===== src/rtl/eeprom_seq_if.sv =====
// Byte-level link between the EEPROM command sequencer (master) and the SPI
// byte engine (slave).
interface eeprom_seq_if;
   // Handshake: the master raises eng_frame, then pulses eng_write or eng_read
   // for exactly one cycle. The slave answers with a level complete flag. The
   // master waits for complete=1, then waits for complete=0 before it issues
   // the next pulse. eng_wdata holds its value from the pulse until completion.
   logic       eng_frame;
   logic       eng_write;
   logic [7:0] eng_wdata;
   logic       eng_write_complete;
   logic       eng_read;
   logic [7:0] eng_read_value;
   logic       eng_read_complete;

   modport master (
      output eng_frame, eng_write, eng_wdata, eng_read,
      input  eng_write_complete, eng_read_value, eng_read_complete
   );

   modport slave (
      input  eng_frame, eng_write, eng_wdata, eng_read,
      output eng_write_complete, eng_read_value, eng_read_complete
   );
endinterface


===== src/rtl/eeprom_seq.sv =====
// Command sequencer for the M25AA010A: expands one host byte read or write into
// WREN / WRITE / RDSR-poll or READ frames over the SPI byte engine handshake.
module eeprom_seq #(
   parameter int GAP_CYCLES = 50,
   parameter int POLL_GAP   = 5000,
   parameter int MAX_POLLS  = 100
) (
   input  logic         clk_50M,
   input  logic         reset,
   input  logic         req,
   input  logic         req_we,
   input  logic [6:0]   req_addr,
   input  logic [7:0]   req_wdata,
   output logic         busy,
   output logic         done,
   output logic         err,
   output logic [7:0]   rdata,
   eeprom_seq_if.master bus,
   output logic [3:0]   dbg_state
);

   localparam int GAP_MAX = (GAP_CYCLES > POLL_GAP) ? GAP_CYCLES : POLL_GAP;
   localparam int CW      = $clog2(GAP_MAX + 1);
   localparam int PW      = $clog2(MAX_POLLS + 1);

   localparam logic [CW-1:0] GAP_SAT  = CW'(GAP_MAX);
   localparam logic [CW-1:0] GAP_THR  = CW'(GAP_CYCLES - 1);
   localparam logic [CW-1:0] POLL_THR = CW'(POLL_GAP - 1);
   localparam logic [PW-1:0] POLL_SAT = PW'(MAX_POLLS);

   typedef enum logic [3:0] {
      S_IDLE, S_WREN, S_GAP_A, S_WR_CMD, S_WR_ADDR, S_WR_DATA, S_GAP_B,
      S_POLL_CMD, S_POLL_RD, S_POLL_WAIT, S_RD_CMD, S_RD_ADDR, S_RD_DATA, S_FINISH
   } state_t;

   // START only precedes the first frame of a request: it enforces the gap
   // since the last frame fall (or reset) before eng_frame may rise.
   typedef enum logic [1:0] {PH_START, PH_ISSUE, PH_WAIT, PH_RELEASE} phase_t;

   state_t        state;
   phase_t        phase;
   logic [7:0]    addr_q;
   logic [7:0]    wdata_q;
   logic          wip_q;
   logic [CW-1:0] gap_cnt;
   logic [PW-1:0] poll_cnt;

   logic [7:0]    tx_byte;
   logic          byte_rd;
   logic          byte_last;
   logic          cmpl;
   state_t        next_st;

   assign dbg_state = state;

   always_comb begin
      tx_byte   = 8'h00;
      byte_rd   = 1'b0;
      byte_last = 1'b0;
      next_st   = S_IDLE;
      case (state)
         S_WREN:     begin tx_byte = 8'h06; byte_last = 1'b1; next_st = S_GAP_A;   end
         S_WR_CMD:   begin tx_byte = 8'h02;                   next_st = S_WR_ADDR; end
         S_WR_ADDR:  begin tx_byte = addr_q;                  next_st = S_WR_DATA; end
         S_WR_DATA:  begin tx_byte = wdata_q; byte_last = 1'b1; next_st = S_GAP_B; end
         S_POLL_CMD: begin tx_byte = 8'h05;                   next_st = S_POLL_RD; end
         S_POLL_RD:  begin byte_rd = 1'b1; byte_last = 1'b1;  next_st = S_FINISH;  end
         S_RD_CMD:   begin tx_byte = 8'h03;                   next_st = S_RD_ADDR; end
         S_RD_ADDR:  begin tx_byte = addr_q;                  next_st = S_RD_DATA; end
         S_RD_DATA:  begin byte_rd = 1'b1; byte_last = 1'b1;  next_st = S_FINISH;  end
         default:    begin tx_byte = 8'h00;                   next_st = S_IDLE;    end
      endcase
      cmpl = byte_rd ? bus.eng_read_complete : bus.eng_write_complete;
   end

   always_ff @(posedge clk_50M or posedge reset) begin
      if (reset) begin
         state         <= S_IDLE;
         phase         <= PH_START;
         busy          <= 1'b0;
         done          <= 1'b0;
         err           <= 1'b0;
         rdata         <= 8'h00;
         bus.eng_frame <= 1'b0;
         bus.eng_write <= 1'b0;
         bus.eng_read  <= 1'b0;
         bus.eng_wdata <= 8'h00;
         addr_q        <= 8'h00;
         wdata_q       <= 8'h00;
         wip_q         <= 1'b0;
         gap_cnt       <= '0;
         poll_cnt      <= '0;
      end else begin
         done          <= 1'b0;
         bus.eng_write <= 1'b0;
         bus.eng_read  <= 1'b0;
         // Counts low cycles since the last frame fall; restarted on each fall.
         if (gap_cnt != GAP_SAT) gap_cnt <= gap_cnt + 1'b1;
         case (state)
            S_IDLE: begin
               if (req) begin
                  addr_q   <= {1'b0, req_addr};
                  wdata_q  <= req_wdata;
                  busy     <= 1'b1;
                  err      <= 1'b0;
                  poll_cnt <= '0;
                  phase    <= PH_START;
                  state    <= req_we ? S_WREN : S_RD_CMD;
               end
            end
            S_GAP_A: begin
               if (gap_cnt >= GAP_THR) begin
                  bus.eng_frame <= 1'b1;
                  phase         <= PH_ISSUE;
                  state         <= S_WR_CMD;
               end
            end
            S_GAP_B: begin
               if (gap_cnt >= GAP_THR) begin
                  bus.eng_frame <= 1'b1;
                  phase         <= PH_ISSUE;
                  state         <= S_POLL_CMD;
               end
            end
            S_POLL_WAIT: begin
               if (gap_cnt >= POLL_THR) begin
                  bus.eng_frame <= 1'b1;
                  phase         <= PH_ISSUE;
                  state         <= S_POLL_CMD;
               end
            end
            S_FINISH: begin
               busy  <= 1'b0;
               state <= S_IDLE;
            end
            S_WREN, S_WR_CMD, S_WR_ADDR, S_WR_DATA, S_POLL_CMD, S_POLL_RD,
            S_RD_CMD, S_RD_ADDR, S_RD_DATA: begin
               case (phase)
                  PH_START: begin
                     if (gap_cnt >= GAP_THR) begin
                        bus.eng_frame <= 1'b1;
                        phase         <= PH_ISSUE;
                     end
                  end
                  PH_ISSUE: begin
                     if (byte_rd) begin
                        bus.eng_read <= 1'b1;
                     end else begin
                        bus.eng_write <= 1'b1;
                        bus.eng_wdata <= tx_byte;
                     end
                     phase <= PH_WAIT;
                  end
                  PH_WAIT: begin
                     if (cmpl) begin
                        if (state == S_POLL_RD) begin
                           wip_q <= bus.eng_read_value[0];
                           if (bus.eng_read_value[0] && poll_cnt != POLL_SAT)
                              poll_cnt <= poll_cnt + 1'b1;
                        end
                        if (state == S_RD_DATA) rdata <= bus.eng_read_value;
                        if (byte_last) begin
                           bus.eng_frame <= 1'b0;
                           gap_cnt       <= '0;
                        end
                        phase <= PH_RELEASE;
                     end
                  end
                  PH_RELEASE: begin
                     if (!cmpl) begin
                        phase <= PH_ISSUE;
                        if (state == S_POLL_RD) begin
                           if (!wip_q) begin
                              done  <= 1'b1;
                              err   <= 1'b0;
                              state <= S_FINISH;
                           end else if (poll_cnt >= POLL_SAT) begin
                              done  <= 1'b1;
                              err   <= 1'b1;
                              state <= S_FINISH;
                           end else begin
                              state <= S_POLL_WAIT;
                           end
                        end else if (next_st == S_FINISH) begin
                           done  <= 1'b1;
                           err   <= 1'b0;
                           state <= S_FINISH;
                        end else begin
                           state <= next_st;
                        end
                     end
                  end
               endcase
            end
            default: state <= S_IDLE;
         endcase
      end
   end

endmodule


===== src/flat_wrapper.sv =====
// flat-port wrapper written by rule: the top's interface ports become plain ports
module eeprom_seq_flat 
#(
   parameter int GAP_CYCLES = 50,
   parameter int POLL_GAP   = 5000,
   parameter int MAX_POLLS  = 100
)
  (clk_50M, reset, req, req_we, req_addr, req_wdata, busy, done, err, rdata, dbg_state, bus_eng_frame, bus_eng_write, bus_eng_wdata, bus_eng_read, bus_eng_write_complete, bus_eng_read_value, bus_eng_read_complete);
  eeprom_seq_if bus_i ();
  input  logic clk_50M;
  input  logic reset;
  input  logic req;
  input  logic req_we;
  input  logic [6:0] req_addr;
  input  logic [7:0] req_wdata;
  output logic busy;
  output logic done;
  output logic err;
  output logic [7:0] rdata;
  output logic [3:0] dbg_state;
  output wire logic [$bits(bus_i.eng_frame)-1:0] bus_eng_frame;
  output wire logic [$bits(bus_i.eng_write)-1:0] bus_eng_write;
  output wire logic [$bits(bus_i.eng_wdata)-1:0] bus_eng_wdata;
  output wire logic [$bits(bus_i.eng_read)-1:0] bus_eng_read;
  input wire logic [$bits(bus_i.eng_write_complete)-1:0] bus_eng_write_complete;
  input wire logic [$bits(bus_i.eng_read_value)-1:0] bus_eng_read_value;
  input wire logic [$bits(bus_i.eng_read_complete)-1:0] bus_eng_read_complete;
  assign bus_eng_frame = bus_i.eng_frame;
  assign bus_eng_write = bus_i.eng_write;
  assign bus_eng_wdata = bus_i.eng_wdata;
  assign bus_eng_read = bus_i.eng_read;
  assign bus_i.eng_write_complete = bus_eng_write_complete;
  assign bus_i.eng_read_value = bus_eng_read_value;
  assign bus_i.eng_read_complete = bus_eng_read_complete;
  eeprom_seq #(.GAP_CYCLES(GAP_CYCLES), .POLL_GAP(POLL_GAP), .MAX_POLLS(MAX_POLLS)) u_core (.clk_50M(clk_50M), .reset(reset), .req(req), .req_we(req_we), .req_addr(req_addr), .req_wdata(req_wdata), .busy(busy), .done(done), .err(err), .rdata(rdata), .bus(bus_i), .dbg_state(dbg_state));
endmodule

===== config.mk =====
export PLATFORM = ihp-sg13g2
export DESIGN_NAME = eeprom_seq_flat
export DESIGN_NICKNAME = d
export VERILOG_FILES = /design/src/rtl/eeprom_seq_if.sv /design/src/rtl/eeprom_seq.sv /design/src/flat_wrapper.sv
export SDC_FILE = /design/constraint.sdc
export NUM_CORES = 1
export LEC_CHECK = 0
export BUFFER_PORTS_ARGS = -buffer_cell sg13g2_buf_4
export CAP_MARGIN = 20
export CORE_AREA = 20 20 122 125
export DETAILED_ROUTE_END_ITERATION = 10
export DIE_AREA = 0 0 142 145
export GPL_TIMING_DRIVEN = 0
export PLACE_DENSITY = 0.85
export REMOVE_ABC_BUFFERS = 1
export SLEW_MARGIN = 40
export SYNTH_ARGS = -nofsm -noshare
export SYNTH_HDL_FRONTEND = slang
export SYNTH_SLANG_ARGS = --single-unit

===== constraint.sdc =====
create_clock -name clk_50M -period 4.59 [get_ports clk_50M]
set_input_delay 0.459 -clock clk_50M [delete_from_list [all_inputs] [get_ports clk_50M]]
set_output_delay 0.459 -clock clk_50M [all_outputs]
set_load 0.02 [all_outputs]

==> reports/qor.txt, run 1 <==
wire per inst = 27.1 microns
Port Buffers = 54
Pins Over Slew Limit = 0
placed insts = 418
Metal2 WL = 6390 microns
Power, Total = 2.25 mW
commonest non-fill, non-tap cell in the layout = dfrbpq_1
Placeable Area = 0.0104 sq mm
most frequent cells in the layout = 64 x dfrbpq_1, 55 x buf_4, 36 x nor2_1
ANT cells = 0
setup repair bufs after CTS = 0
Crit. End Element = flip-flop
Metal4 wire len = 690 microns
# DRC = 0
Initial Util = 58.8%
LEAKAGE = 242 nW
maximum clock frequency = 485 MHz
slowest CP cell = buf_1
placed cell areas = 0.00693 sq mm
full die area = 0.0206 sq mm
CTS Buffer Depth = 2
Post-Synthesis Mean Instance Area = 17.6 sq um
failing checks = fanout limit
area grow syn2layout = 20.0%
RSZ-0062 raised after global routing = no
Congestion Overflow GR = 0
Setup Crit Path Kind = reg2reg
vias = 2884
Fillers = 476
crit path cell chain = buf_1, buf_1, buf_1, mux2_1, a221oi_1, nand2_1, buf_1, buf_1, and2_1, mux2_1
CTS Buf Count = 17
post-route setup TNS = 0 ns
DR WL Metal3 = 4690 microns
fin util = 70.5%
Die Width = 142 microns
Layout Cells excl Fill = 435
Root Driver = buf_4
Req. time, crit path = 4.80 ns
CTS H-tree lvls = 4
WHS = 0.291 ns
Synth Warn # = 1
# setup viols final = 0
max_cap viols = 0
worst skew pair latency = 0.33 ns
die span in y = 145 microns
worst endpoint data arrival time = 2.27 ns
Fin. Hold Viols = 0
sequential area share after synthesis = 51.4%
worst hold path type = in2reg
largest net degree at the start of global routing = 17
CP dominant cell by count = buf_1
Final #Nets = 466
Final Instance Area = 0.00733 sq mm
drt pass-1 iters = 4
first-pass GRT wire length = 18700 microns
row count = 27
Crit path largest cell delay = 0.27 ns
Final ANT Viol Nets = 0
Post-CTS Hold Buffers = 0
Hold Path Depth = 2
vias in the first global route = 2896
final worst setup slack = 2.53 ns
VDD IR-drop max = 3270 uV
Routed WL = 11800 microns
GPL Wtd Cong = 0.469
vias per cell = 6.63
clock slew at reported path FFs = 0.03 ns
min Tclk post-route = 2.06 ns
Post-Syn Instances = 346
share of cells above drive strength 1 = 17.9%
worst reg-to-reg setup slack = 2.53 ns
Post-DP HPWL = 9090 microns
n_taps = 0
Primary FF master, synth = dfrbpq_1
GRT Util Overall = 8.15%
synthesized flop and latch total = 64
outcome = finished with violations
Worst Setup Start Kind = flip-flop
Netlist Area Pre-Place = 0.00610 sq mm
Worst slew margin = 81.1%
post-cts sizing count = 0
Placement Setup Slack = 2.56 ns
CP max FO = 8
R2R cell count = 10
DR iter-0 viols = 151
Power per Cell Area = 308 mW/mm^2
post-synth cell types = 35
Final Skew = 0.00634 ns
CTS sink cnt = 64
initial antenna violation count = 0
CTS tree = done
Worst Tran Pin Value = 0.473 ns
fin crit share = 44.9%
Top-Level Pins = 55
max-fanout violation count = 1
==> cell families (layout without fill, tap and decap cells) <==
| group | Yosys count | after routing | share of synthesized area (%) |
|---|---|---|---|
| xor gates and xnor gates | 12 | 12 | 2.85 |
| AOI/OAI and AO/OA | 73 | 73 | 12.0 |
| and+or+nand+nor | 141 | 141 | 20.8 |
| muxes | 29 | 29 | 8.62 |
| DFF | 64 | 64 | 51.4 |
| buffers and inverters | 27 | 116 | 4.28 |
==> synthesized netlist by cell type (2+ instances only) <==
library cell | number | share of area [%]
dfrbpq_1 | 64 | 51
nor2_1 | 36 | 4.3
mux2_1 | 29 | 8.6
o21ai_1 | 28 | 4.2
nand2_1 | 26 | 3.1
a21oi_1 | 21 | 3.1
nand3_1 | 20 | 3.0
a22oi_1 | 14 | 2.5
inv_1 | 10 | 0.89
nor3_1 | 9 | 1.3
and2_1 | 7 | 1.0
buf_1 | 7 | 0.83
xor2_1 | 7 | 1.7
and3_1 | 6 | 1.2
nor2b_1 | 6 | 0.89
a221oi_1 | 5 | 1.2
and4_1 | 5 | 1.2
nor4_1 | 5 | 0.89
or2_1 | 5 | 0.74
xnor2_1 | 5 | 1.2
a21o_1 | 4 | 0.83
buf_2 | 4 | 0.59
nand2b_1 | 4 | 0.59
nand4_1 | 4 | 0.71
buf_4 | 3 | 0.71
nand3b_1 | 2 | 0.42
nor2_2 | 2 | 0.36
==> worst max-delay path, delay by kind of cell, from the launching register on <==
| family | cells | cell delay, ns |
|---|---|---|
| AND/OR/NAND/NOR | 2 | 0.36 |
| multiplexers | 2 | 0.25 |
| flip-flops | 1 | 0.18 |
| buffers and inverters | 5 | 0.97 |
| AO/OA/AOI/OAI | 1 | 0.18 |
==> where the power goes <==
part	internal (mW)	switching, mW
clock network	0.262	0.150
registers	1.03	0.0887
logic	0.326	0.396
==> area by class of cell <==
| cell class | count | area, sq um | share of cell area, % |
|---|---|---|---|
| sequential | 64 | 3140 | 42.8 |
| multi-input combinational | 255 | 2710 | 36.9 |
| timing repair buffer | 88 | 1030 | 14.1 |
| clock buffer | 17 | 392 | 5.35 |
| inverter | 11 | 61.7 | 0.842 |
==> layer usage <==
| layer | vias up | GRT usage (%) | part of all wire [%] |
|---|---|---|---|
| Metal2 | 1314 | 21.5 | 54 |
| Metal5 | - | 0 | 0.20 |
| Metal4 | 3 | 0.0887 | 5.9 |
| Metal1 | 1461 | - | - |
| Metal3 | 106 | 12.0 | 40 |
==> state kept, by name, summed over array words and instances (netlist names), 2 cells and up <==
| register | cells |
|---|---|
| u_core.addr_q | 7 |
| u_core.bus.eng_wdata | 8 |
| u_core.dbg_state | 4 |
| u_core.gap_cnt | 13 |
| u_core.phase | 2 |
| u_core.poll_cnt | 7 |
| u_core.rdata | 8 |
| u_core.wdata_q | 8 |
==> worst paths after layout <==
path,to,startpoint
setup / recovery,u_core.poll_cnt[6]$_DFFE_PP0P_,u_core.dbg_state[3]$_DFFE_PP0P_
min in group asynchronous,u_core.phase[1]$_DFFE_PP0P_,reset
hold reg to reg,u_core.bus.eng_wdata[7]$_DFFE_PP0P_,u_core.bus.eng_wdata[7]$_DFFE_PP0P_
hold / removal,u_core.done$_DFF_PP0_,bus_eng_read_complete
max in group asynchronous,u_core.wdata_q[0]$_DFFE_PP0P_,reset
setup reg to reg,u_core.poll_cnt[6]$_DFFE_PP0P_,u_core.dbg_state[3]$_DFFE_PP0P_
No activity file was read; power rests on OpenSTA's default activity.
==> inputs of run 2 (changes only) <==
Settings changed: CORE_AREA 20 20 122 125 to 20 20 125 128, DIE_AREA 0 0 142 145 to 0 0 145 148, PLACE_DENSITY 0.85 to 0.8.
Clock period 4.59 ns to 2.1 ns, I/O delays scaled along.
==> run 2 against run 1 <==
  * The flow still finishes with violations (fanout limit)
  * Non-clock buffer count fell by 3
  * Cell area fell by 0.27%
  * Core utilization fell by 2.1 points
  * Total power rose by 120%
  * Final cell count fell by 0.69%
  * Register-to-register slack got worse by 2.5 ns
  * Via count fell by 2.0%
  * Critical path depth did not move
  * Global-route usage fell by 0.46 points
==> reports/qor.txt, run 2 (same netlist as run 1, synthesis figures left out) <==
outcome = finished with violations
failing checks = fanout limit
CP max FO = 8 (unchanged)
CTS sink cnt = 64 (unchanged)
# DRC = 0 (unchanged)
area grow syn2layout = 19.7%
# setup viols final = 0 (unchanged)
sequential cell area = 0.00314 sq mm (unchanged)
wire per inst = 27.1 microns (-0.16%)
Post-DP HPWL = 8980 microns (-1.2%)
Port Buffers = 54 (unchanged)
Layout Cells excl Fill = 432 (-0.69%)
max_cap viols = 0 (unchanged)
worst endpoint data arrival time = 2.25 ns (-0.02 ns)
GPL Wtd Cong = 0.522 (+11%)
Final ANT Viol Nets = 0 (unchanged)
Die Width = 145 microns (+2.1%)
Power, Total = 4.92 mW (+120%)
final worst setup slack = 0.0653 ns (-2.46 ns)
die span in y = 148 microns (+2.1%)
placed insts = 415 (-0.72%)
share of cells above drive strength 1 = 18.3% (+0.36 points)
Root Driver = buf_4
RSZ-0062 raised after global routing = yes
Worst slew margin = 82.7% (+1.6 points)
Critical Path Start = u_core.dbg_state[3]$_DFFE_PP0P_
Worst Tran Pin Value = 0.434 ns (-0.0398 ns)
CTS Buffer Depth = 2 (unchanged)
largest net degree at the start of global routing = 17 (unchanged)
Placeable Area = 0.0107 sq mm (+2.8%)
most frequent cells in the layout = 64 x dfrbpq_1, 55 x buf_4, 36 x nor2_1
Placement Setup Slack = 0.0544 ns (-2.51 ns)
worst hold path type = in2reg
placed cell areas = 0.00691 sq mm (-0.31%)
row count = 27 (unchanged)
LEAKAGE = 261 nW (+7.7%)
maximum clock frequency = 491 MHz (+1.3%)
Biggest register = u_core.gap_cnt
Final Skew = 0.00628 ns (-0.0000631 ns)
n_taps = 0 (unchanged)
Metal4 Use GR = 0% (-0.089 points)
first-pass GRT wire length = 18600 microns (-0.62%)
Final #Nets = 463 (-0.64%)
clock slew at reported path FFs = 0.03 ns (about the same)
worst skew pair latency = 0.33 ns (about the same)
R2R cell count = 10 (unchanged)
GRT Util Overall = 7.69% (-0.46 points)
max reg flops = 13 (unchanged)
worst reg-to-reg setup slack = 0.07 ns (-2.46 ns)
Worst Setup Start Kind = flip-flop
drt pass-1 iters = 4 (unchanged)
Fin. Hold Viols = 0 (unchanged)
vias = 2825 (-2.0%)
Final Instance Area = 0.00731 sq mm (-0.27%)
full die area = 0.0215 sq mm (+4.2%)
CTS tree = done
Initial Util = 57.2% (-1.6 points)
vias per cell = 6.54 (-1.4%)
Metal2 GRT Util = 20.5% (-0.98 points)
WHS = 0.0493 ns (-0.241 ns)
Congestion Overflow GR = 0 (unchanged)
Req. time, crit path = 2.31 ns (-2.49 ns)
commonest non-fill, non-tap cell in the layout = dfrbpq_1
setup repair bufs after CTS = 0 (unchanged)
min Tclk post-route = 2.03 ns (-0.0269 ns)
GRT busiest layer = Metal2
ANT cells = 0 (unchanged)
fin util = 68.4% (-2.1 points)
Routed WL = 11700 microns (-0.85%)
R2R Path Start = u_core.dbg_state[3]$_DFFE_PP0P_
Top-Level Pins = 55 (unchanged)
fin crit share = 96.9% (+52 points)
CTS H-tree lvls = 4 (unchanged)
CTS Buf Count = 17 (unchanged)
Crit. End Element = flip-flop
Setup Crit Path Kind = reg2reg
Pins Over Slew Limit = 0 (unchanged)
Power per Cell Area = 673 mW/mm^2 (+120%)
GR Util Metal3 = 11.4% (-0.60 points)
initial antenna violation count = 0 (unchanged)
max-fanout violation count = 1 (unchanged)
vias in the first global route = 2916 (+0.69%)
Multi-input gate area = 0.00271 sq mm (unchanged)
reg2reg end = u_core.poll_cnt[6]$_DFFE_PP0P_
DR iter-0 viols = 149 (-1.3%)
Fillers = 504 (+5.9%)
CP endpoint = u_core.poll_cnt[6]$_DFFE_PP0P_
VDD IR-drop max = 6240 uV (+91%)
post-route setup TNS = 0 ns (unchanged)
==> run 2: changes by cell type in the layout (fill, tap and decap cells not counted) <==
cell   before  now
buf_2       0    1
buf_1      34   30
==> run 2: critical path: stages (launching register included) <==
cell and delay [ns]:
dfrbpq_1 0.19, buf_1 0.16, buf_1 0.19, buf_1 0.20
nor2b_2 0.12, a221oi_1 0.16, nand2_1 0.24, buf_2 0.22
buf_1 0.20, and2_1 0.12, mux2_1 0.10
==> run 2: how the worst min path moves through the flow <==
stage | from | slack, ns | end | cells past startpoint
2_1_floorplan | u_core.wdata_q[7]$_DFFE_PP0P_ | 0.27 | u_core.bus.eng_wdata[7]$_DFFE_PP0P_ | 2
3_3_place_gp | u_core.wdata_q[7]$_DFFE_PP0P_ | 0.28 | u_core.bus.eng_wdata[7]$_DFFE_PP0P_ | 2
3_5_place_dp | u_core.wdata_q[7]$_DFFE_PP0P_ | 0.28 | u_core.bus.eng_wdata[7]$_DFFE_PP0P_ | 2
4_1_cts | bus_eng_read_complete | 0.05 | u_core.done$_DFF_PP0_ | 2
5_1_grt | bus_eng_read_complete | 0.03 | u_core.done$_DFF_PP0_ | 2
6_report | bus_eng_read_complete | 0.05 | u_core.done$_DFF_PP0_ | 2
==> run 2: area by class of cell <==
class                   count  share of cell area, %
flip-flops and latches     64                   42.9
multi-input cells         255                   37.0
repair buffers             85                   13.8
clock buffers              17                   5.36
inverters                  11                  0.844
==> run 2: timing repair <==
action | CTS | global route
gates resized for setup | 0 | 1
setup endpoints to repair | 0 | 11
hold buffers | 0 | 0
==> run 2: per-layer routing <==
metal   up-vias  routed length (microns)
Metal4        0                      535
Metal5        -                        0
Metal3       99                     4860
Metal2     1267                     6300
Metal1     1459                        -
==> run 2: report_power, final <==
group	internal, mW	switching, mW	total (mW)
Sequential	2.26	0.195	2.45
Combinational	0.708	0.862	1.57
Clock	0.573	0.325	0.898
==> inputs of run 3 (changes only) <==
Settings changed: CORE_AREA 20 20 125 128 to 20 20 164 167, DIE_AREA 0 0 145 148 to 0 0 184 187, PLACE_DENSITY 0.8 to unset.
==> run 3 against run 2 <==
  * Core utilization shrank 31 points
  * Final cell count grew 0.69%
  * Critical endpoint is now u_core.addr_q[6]$_DFFE_PP0P_
  * Highest routed layer unchanged
  * Largest power group unchanged
  * The run still ends with fanout limit unresolved
  * First-iteration DRC count grew 3.4%
  * Critical path type unchanged
==> reports/qor.txt, run 3 (same netlist as run 1, synthesis figures left out) <==
outcome = finished with violations
failing checks = fanout limit
most frequent cells in the layout = 64 x dfrbpq_1, 54 x buf_4, 36 x nor2_1
Pins Over Slew Limit = 0 (unchanged)
Fin. Hold Viols = 0 (unchanged)
Biggest register = u_core.gap_cnt
max_cap viols = 0 (unchanged)
sequential cell area = 0.00314 sq mm (unchanged)
largest net degree at the start of global routing = 17 (unchanged)
max-fanout violation count = 1 (unchanged)
vias = 2873 (+1.7%)
post-cts sizing count = 1 (+1)
crit path cell chain = buf_1, buf_2, buf_2, mux2_1, a221oi_1, nand2_1, buf_1, buf_1, buf_2, mux2_1
ANT cells = 0 (unchanged)
Placement Setup Slack = 0.0157 ns (-0.0387 ns)
Int Power = 4.12 mW (+16%)
commonest non-fill, non-tap cell in the layout = dfrbpq_1
Final Instance Area = 0.00769 sq mm (+5.3%)
Routed WL = 12100 microns (+3.4%)
share of cells above drive strength 1 = 19.1% (+0.79 points)
Die Width = 184 microns (+27%)
worst endpoint data arrival time = 2.10 ns (-0.15 ns)
clock slew at reported path FFs = 0.03 ns (about the same)
area grow syn2layout = 26.0%
Final ANT Viol Nets = 0 (unchanged)
die span in y = 187 microns (+26%)
crit-path leading delay family = buffers and inverters
LEAKAGE = 862 nW (+230%)
Post-DP HPWL = 9260 microns (+3.1%)
initial antenna violation count = 0 (unchanged)
Crit. End Element = flip-flop
Fillers = 1292 (+160%)
worst hold path type = in2reg
Sw Share = 26.2% (-1.9 points)
Worst slew margin = 78.5% (-4.2 points)
Final Skew = 0.0131 ns (+0.00677 ns)
row count = 38 (+41%)
vias in the first global route = 2966 (+1.7%)
critical path buffer and inverter count = 6 (+1)
slowest CP cell = dfrbpq_1
wire per inst = 27.8 microns (+2.7%)
n_taps = 0 (unchanged)
fin util = 37.3% (-31 points)
final worst setup slack = 0.175 ns (+0.110 ns)
Initial Util = 29.6% (-28 points)
Critical Path Start = u_core.dbg_state[0]$_DFFE_PP0P_
Congestion Overflow GR = 0 (unchanged)
Crit path largest cell delay = 0.19 ns (-0.05 ns)
Setup Crit Path Kind = reg2reg
CTS H-tree lvls = 4 (unchanged)
Top-Level Pins = 55 (unchanged)
# setup viols final = 0 (unchanged)
combinational share of power = 28.2% (-3.7 points)
full die area = 0.0344 sq mm (+60%)
# DRC = 0 (unchanged)
Final #Nets = 466 (+0.65%)
maximum clock frequency = 520 MHz (+5.7%)
Worst Tran Pin Value = 0.539 ns (+0.105 ns)
drt pass-1 iters = 4 (unchanged)
Worst Setup Start Kind = flip-flop
Root Driver = buf_8
CTS tree = done
R2R Path Start = u_core.dbg_state[0]$_DFFE_PP0P_
Flop pwr share = 43.9% (-5.9 points)
clock share of power = 27.9% (+9.6 points)
P_sw = 1.46 mW (+5.7%)
RSZ-0062 raised after global routing = no
CTS Buffer Depth = 2 (unchanged)
CTS sink cnt = 64 (unchanged)
vias per cell = 6.60 (+1.0%)
Req. time, crit path = 2.28 ns (-0.03 ns)
Placeable Area = 0.0206 sq mm (+93%)
Power per Cell Area = 725 mW/mm^2 (+7.7%)
GRT Util Overall = 5.03% (-2.7 points)
hold path startpoint = bus_eng_read_complete
CTS Buf Count = 17 (unchanged)
max reg flops = 13 (unchanged)
CP max FO = 8 (unchanged)
Multi-input gate area = 0.00271 sq mm (about the same)
fin crit share = 91.7% (-5.2 points)
worst skew pair latency = 0.30 ns (-0.03 ns)
VDD IR-drop max = 7940 uV (+27%)
Port Buffers = 54 (unchanged)
DR iter-0 viols = 154 (+3.4%)
GPL Wtd Cong = 0.477 (-8.6%)
setup repair bufs after CTS = 0 (unchanged)
first-pass GRT wire length = 19500 microns (+4.9%)
Post-CTS Hold Buffers = 0 (unchanged)
post-route setup TNS = 0 ns (unchanged)
min Tclk post-route = 1.92 ns (-0.110 ns)
placed cell areas = 0.00693 sq mm (+0.32%)
[run 3: cell types whose count changed in the layout (fill, tap and decap cells not counted)]
cell	delta
a21o_2	+1
buf_16	+16
buf_2	+3
buf_8	-15
a21o_1	-1
buf_4	-1
[run 3: worst register-to-register path, stage delays in order, from the launching register on]
cell,delay (ns)
dfrbpq_1,0.19
buf_1,0.18
buf_2,0.17
buf_2,0.15
mux2_1,0.18
a221oi_1,0.19
nand2_1,0.09
buf_1,0.19
buf_1,0.17
buf_2,0.17
mux2_1,0.16
[run 3: path summary, 6_finish.rpt]
kind	endpoint	slack, ns	depth (start not counted)
min in group asynchronous	u_core.bus.eng_wdata[2]$_DFFE_PP0P_	0.39	3
setup / recovery	u_core.addr_q[6]$_DFFE_PP0P_	0.18	10
setup reg to reg	u_core.addr_q[6]$_DFFE_PP0P_	0.18	10
hold / removal	u_core.done$_DFF_PP0_	0.10	2
hold reg to reg	u_core.bus.eng_wdata[7]$_DFFE_PP0P_	0.30	2
max in group asynchronous	u_core.poll_cnt[2]$_DFFE_PP0P_	1.15	5
[run 3: power groups by stage]
stage / Combinational (mW) / Clock (mW) / Sequential, mW
6_report: 1.57 / 1.56 / 2.45
5_1_grt: 1.75 / 1.64 / 2.49
4_1_cts: 1.57 / 1.59 / 2.46
3_5_place_dp: 1.56 / 0 / 2.47
3_3_place_gp: 1.38 / 0 / 2.57
2_1_floorplan: 0.825 / 0 / 2.59
[run 3: per-stage QoR]
stage	power, mW	hold slack, ns	instances
2_1_floorplan	3.42	0.267	330
3_3_place_gp	3.95	0.279	384
4_1_cts	5.62	0.0825	435
6_report	5.58	0.101	435
5_1_grt	5.87	0.0649	435
3_5_place_dp	4.03	0.297	418
[run 3: area by class of cell]
cell class / count / area share [%]
Timing Repair Buffer: 88 / 13.5
Clock buffer: 17 / 9.74
Sequential cell: 64 / 40.8
Multi-Input combinational cell: 255 / 35.2
Inverter: 11 / 0.802
[run 3: per-layer routing]
layer,GRT usage [%],share of wire [%],routed length (microns),vias up
Metal1,-,-,-,1466
Metal2,13.6,54,6540,1344
Metal3,7.31,42,5130,63
Metal4,0,3.5,421,0
Metal5,0,0,0,-
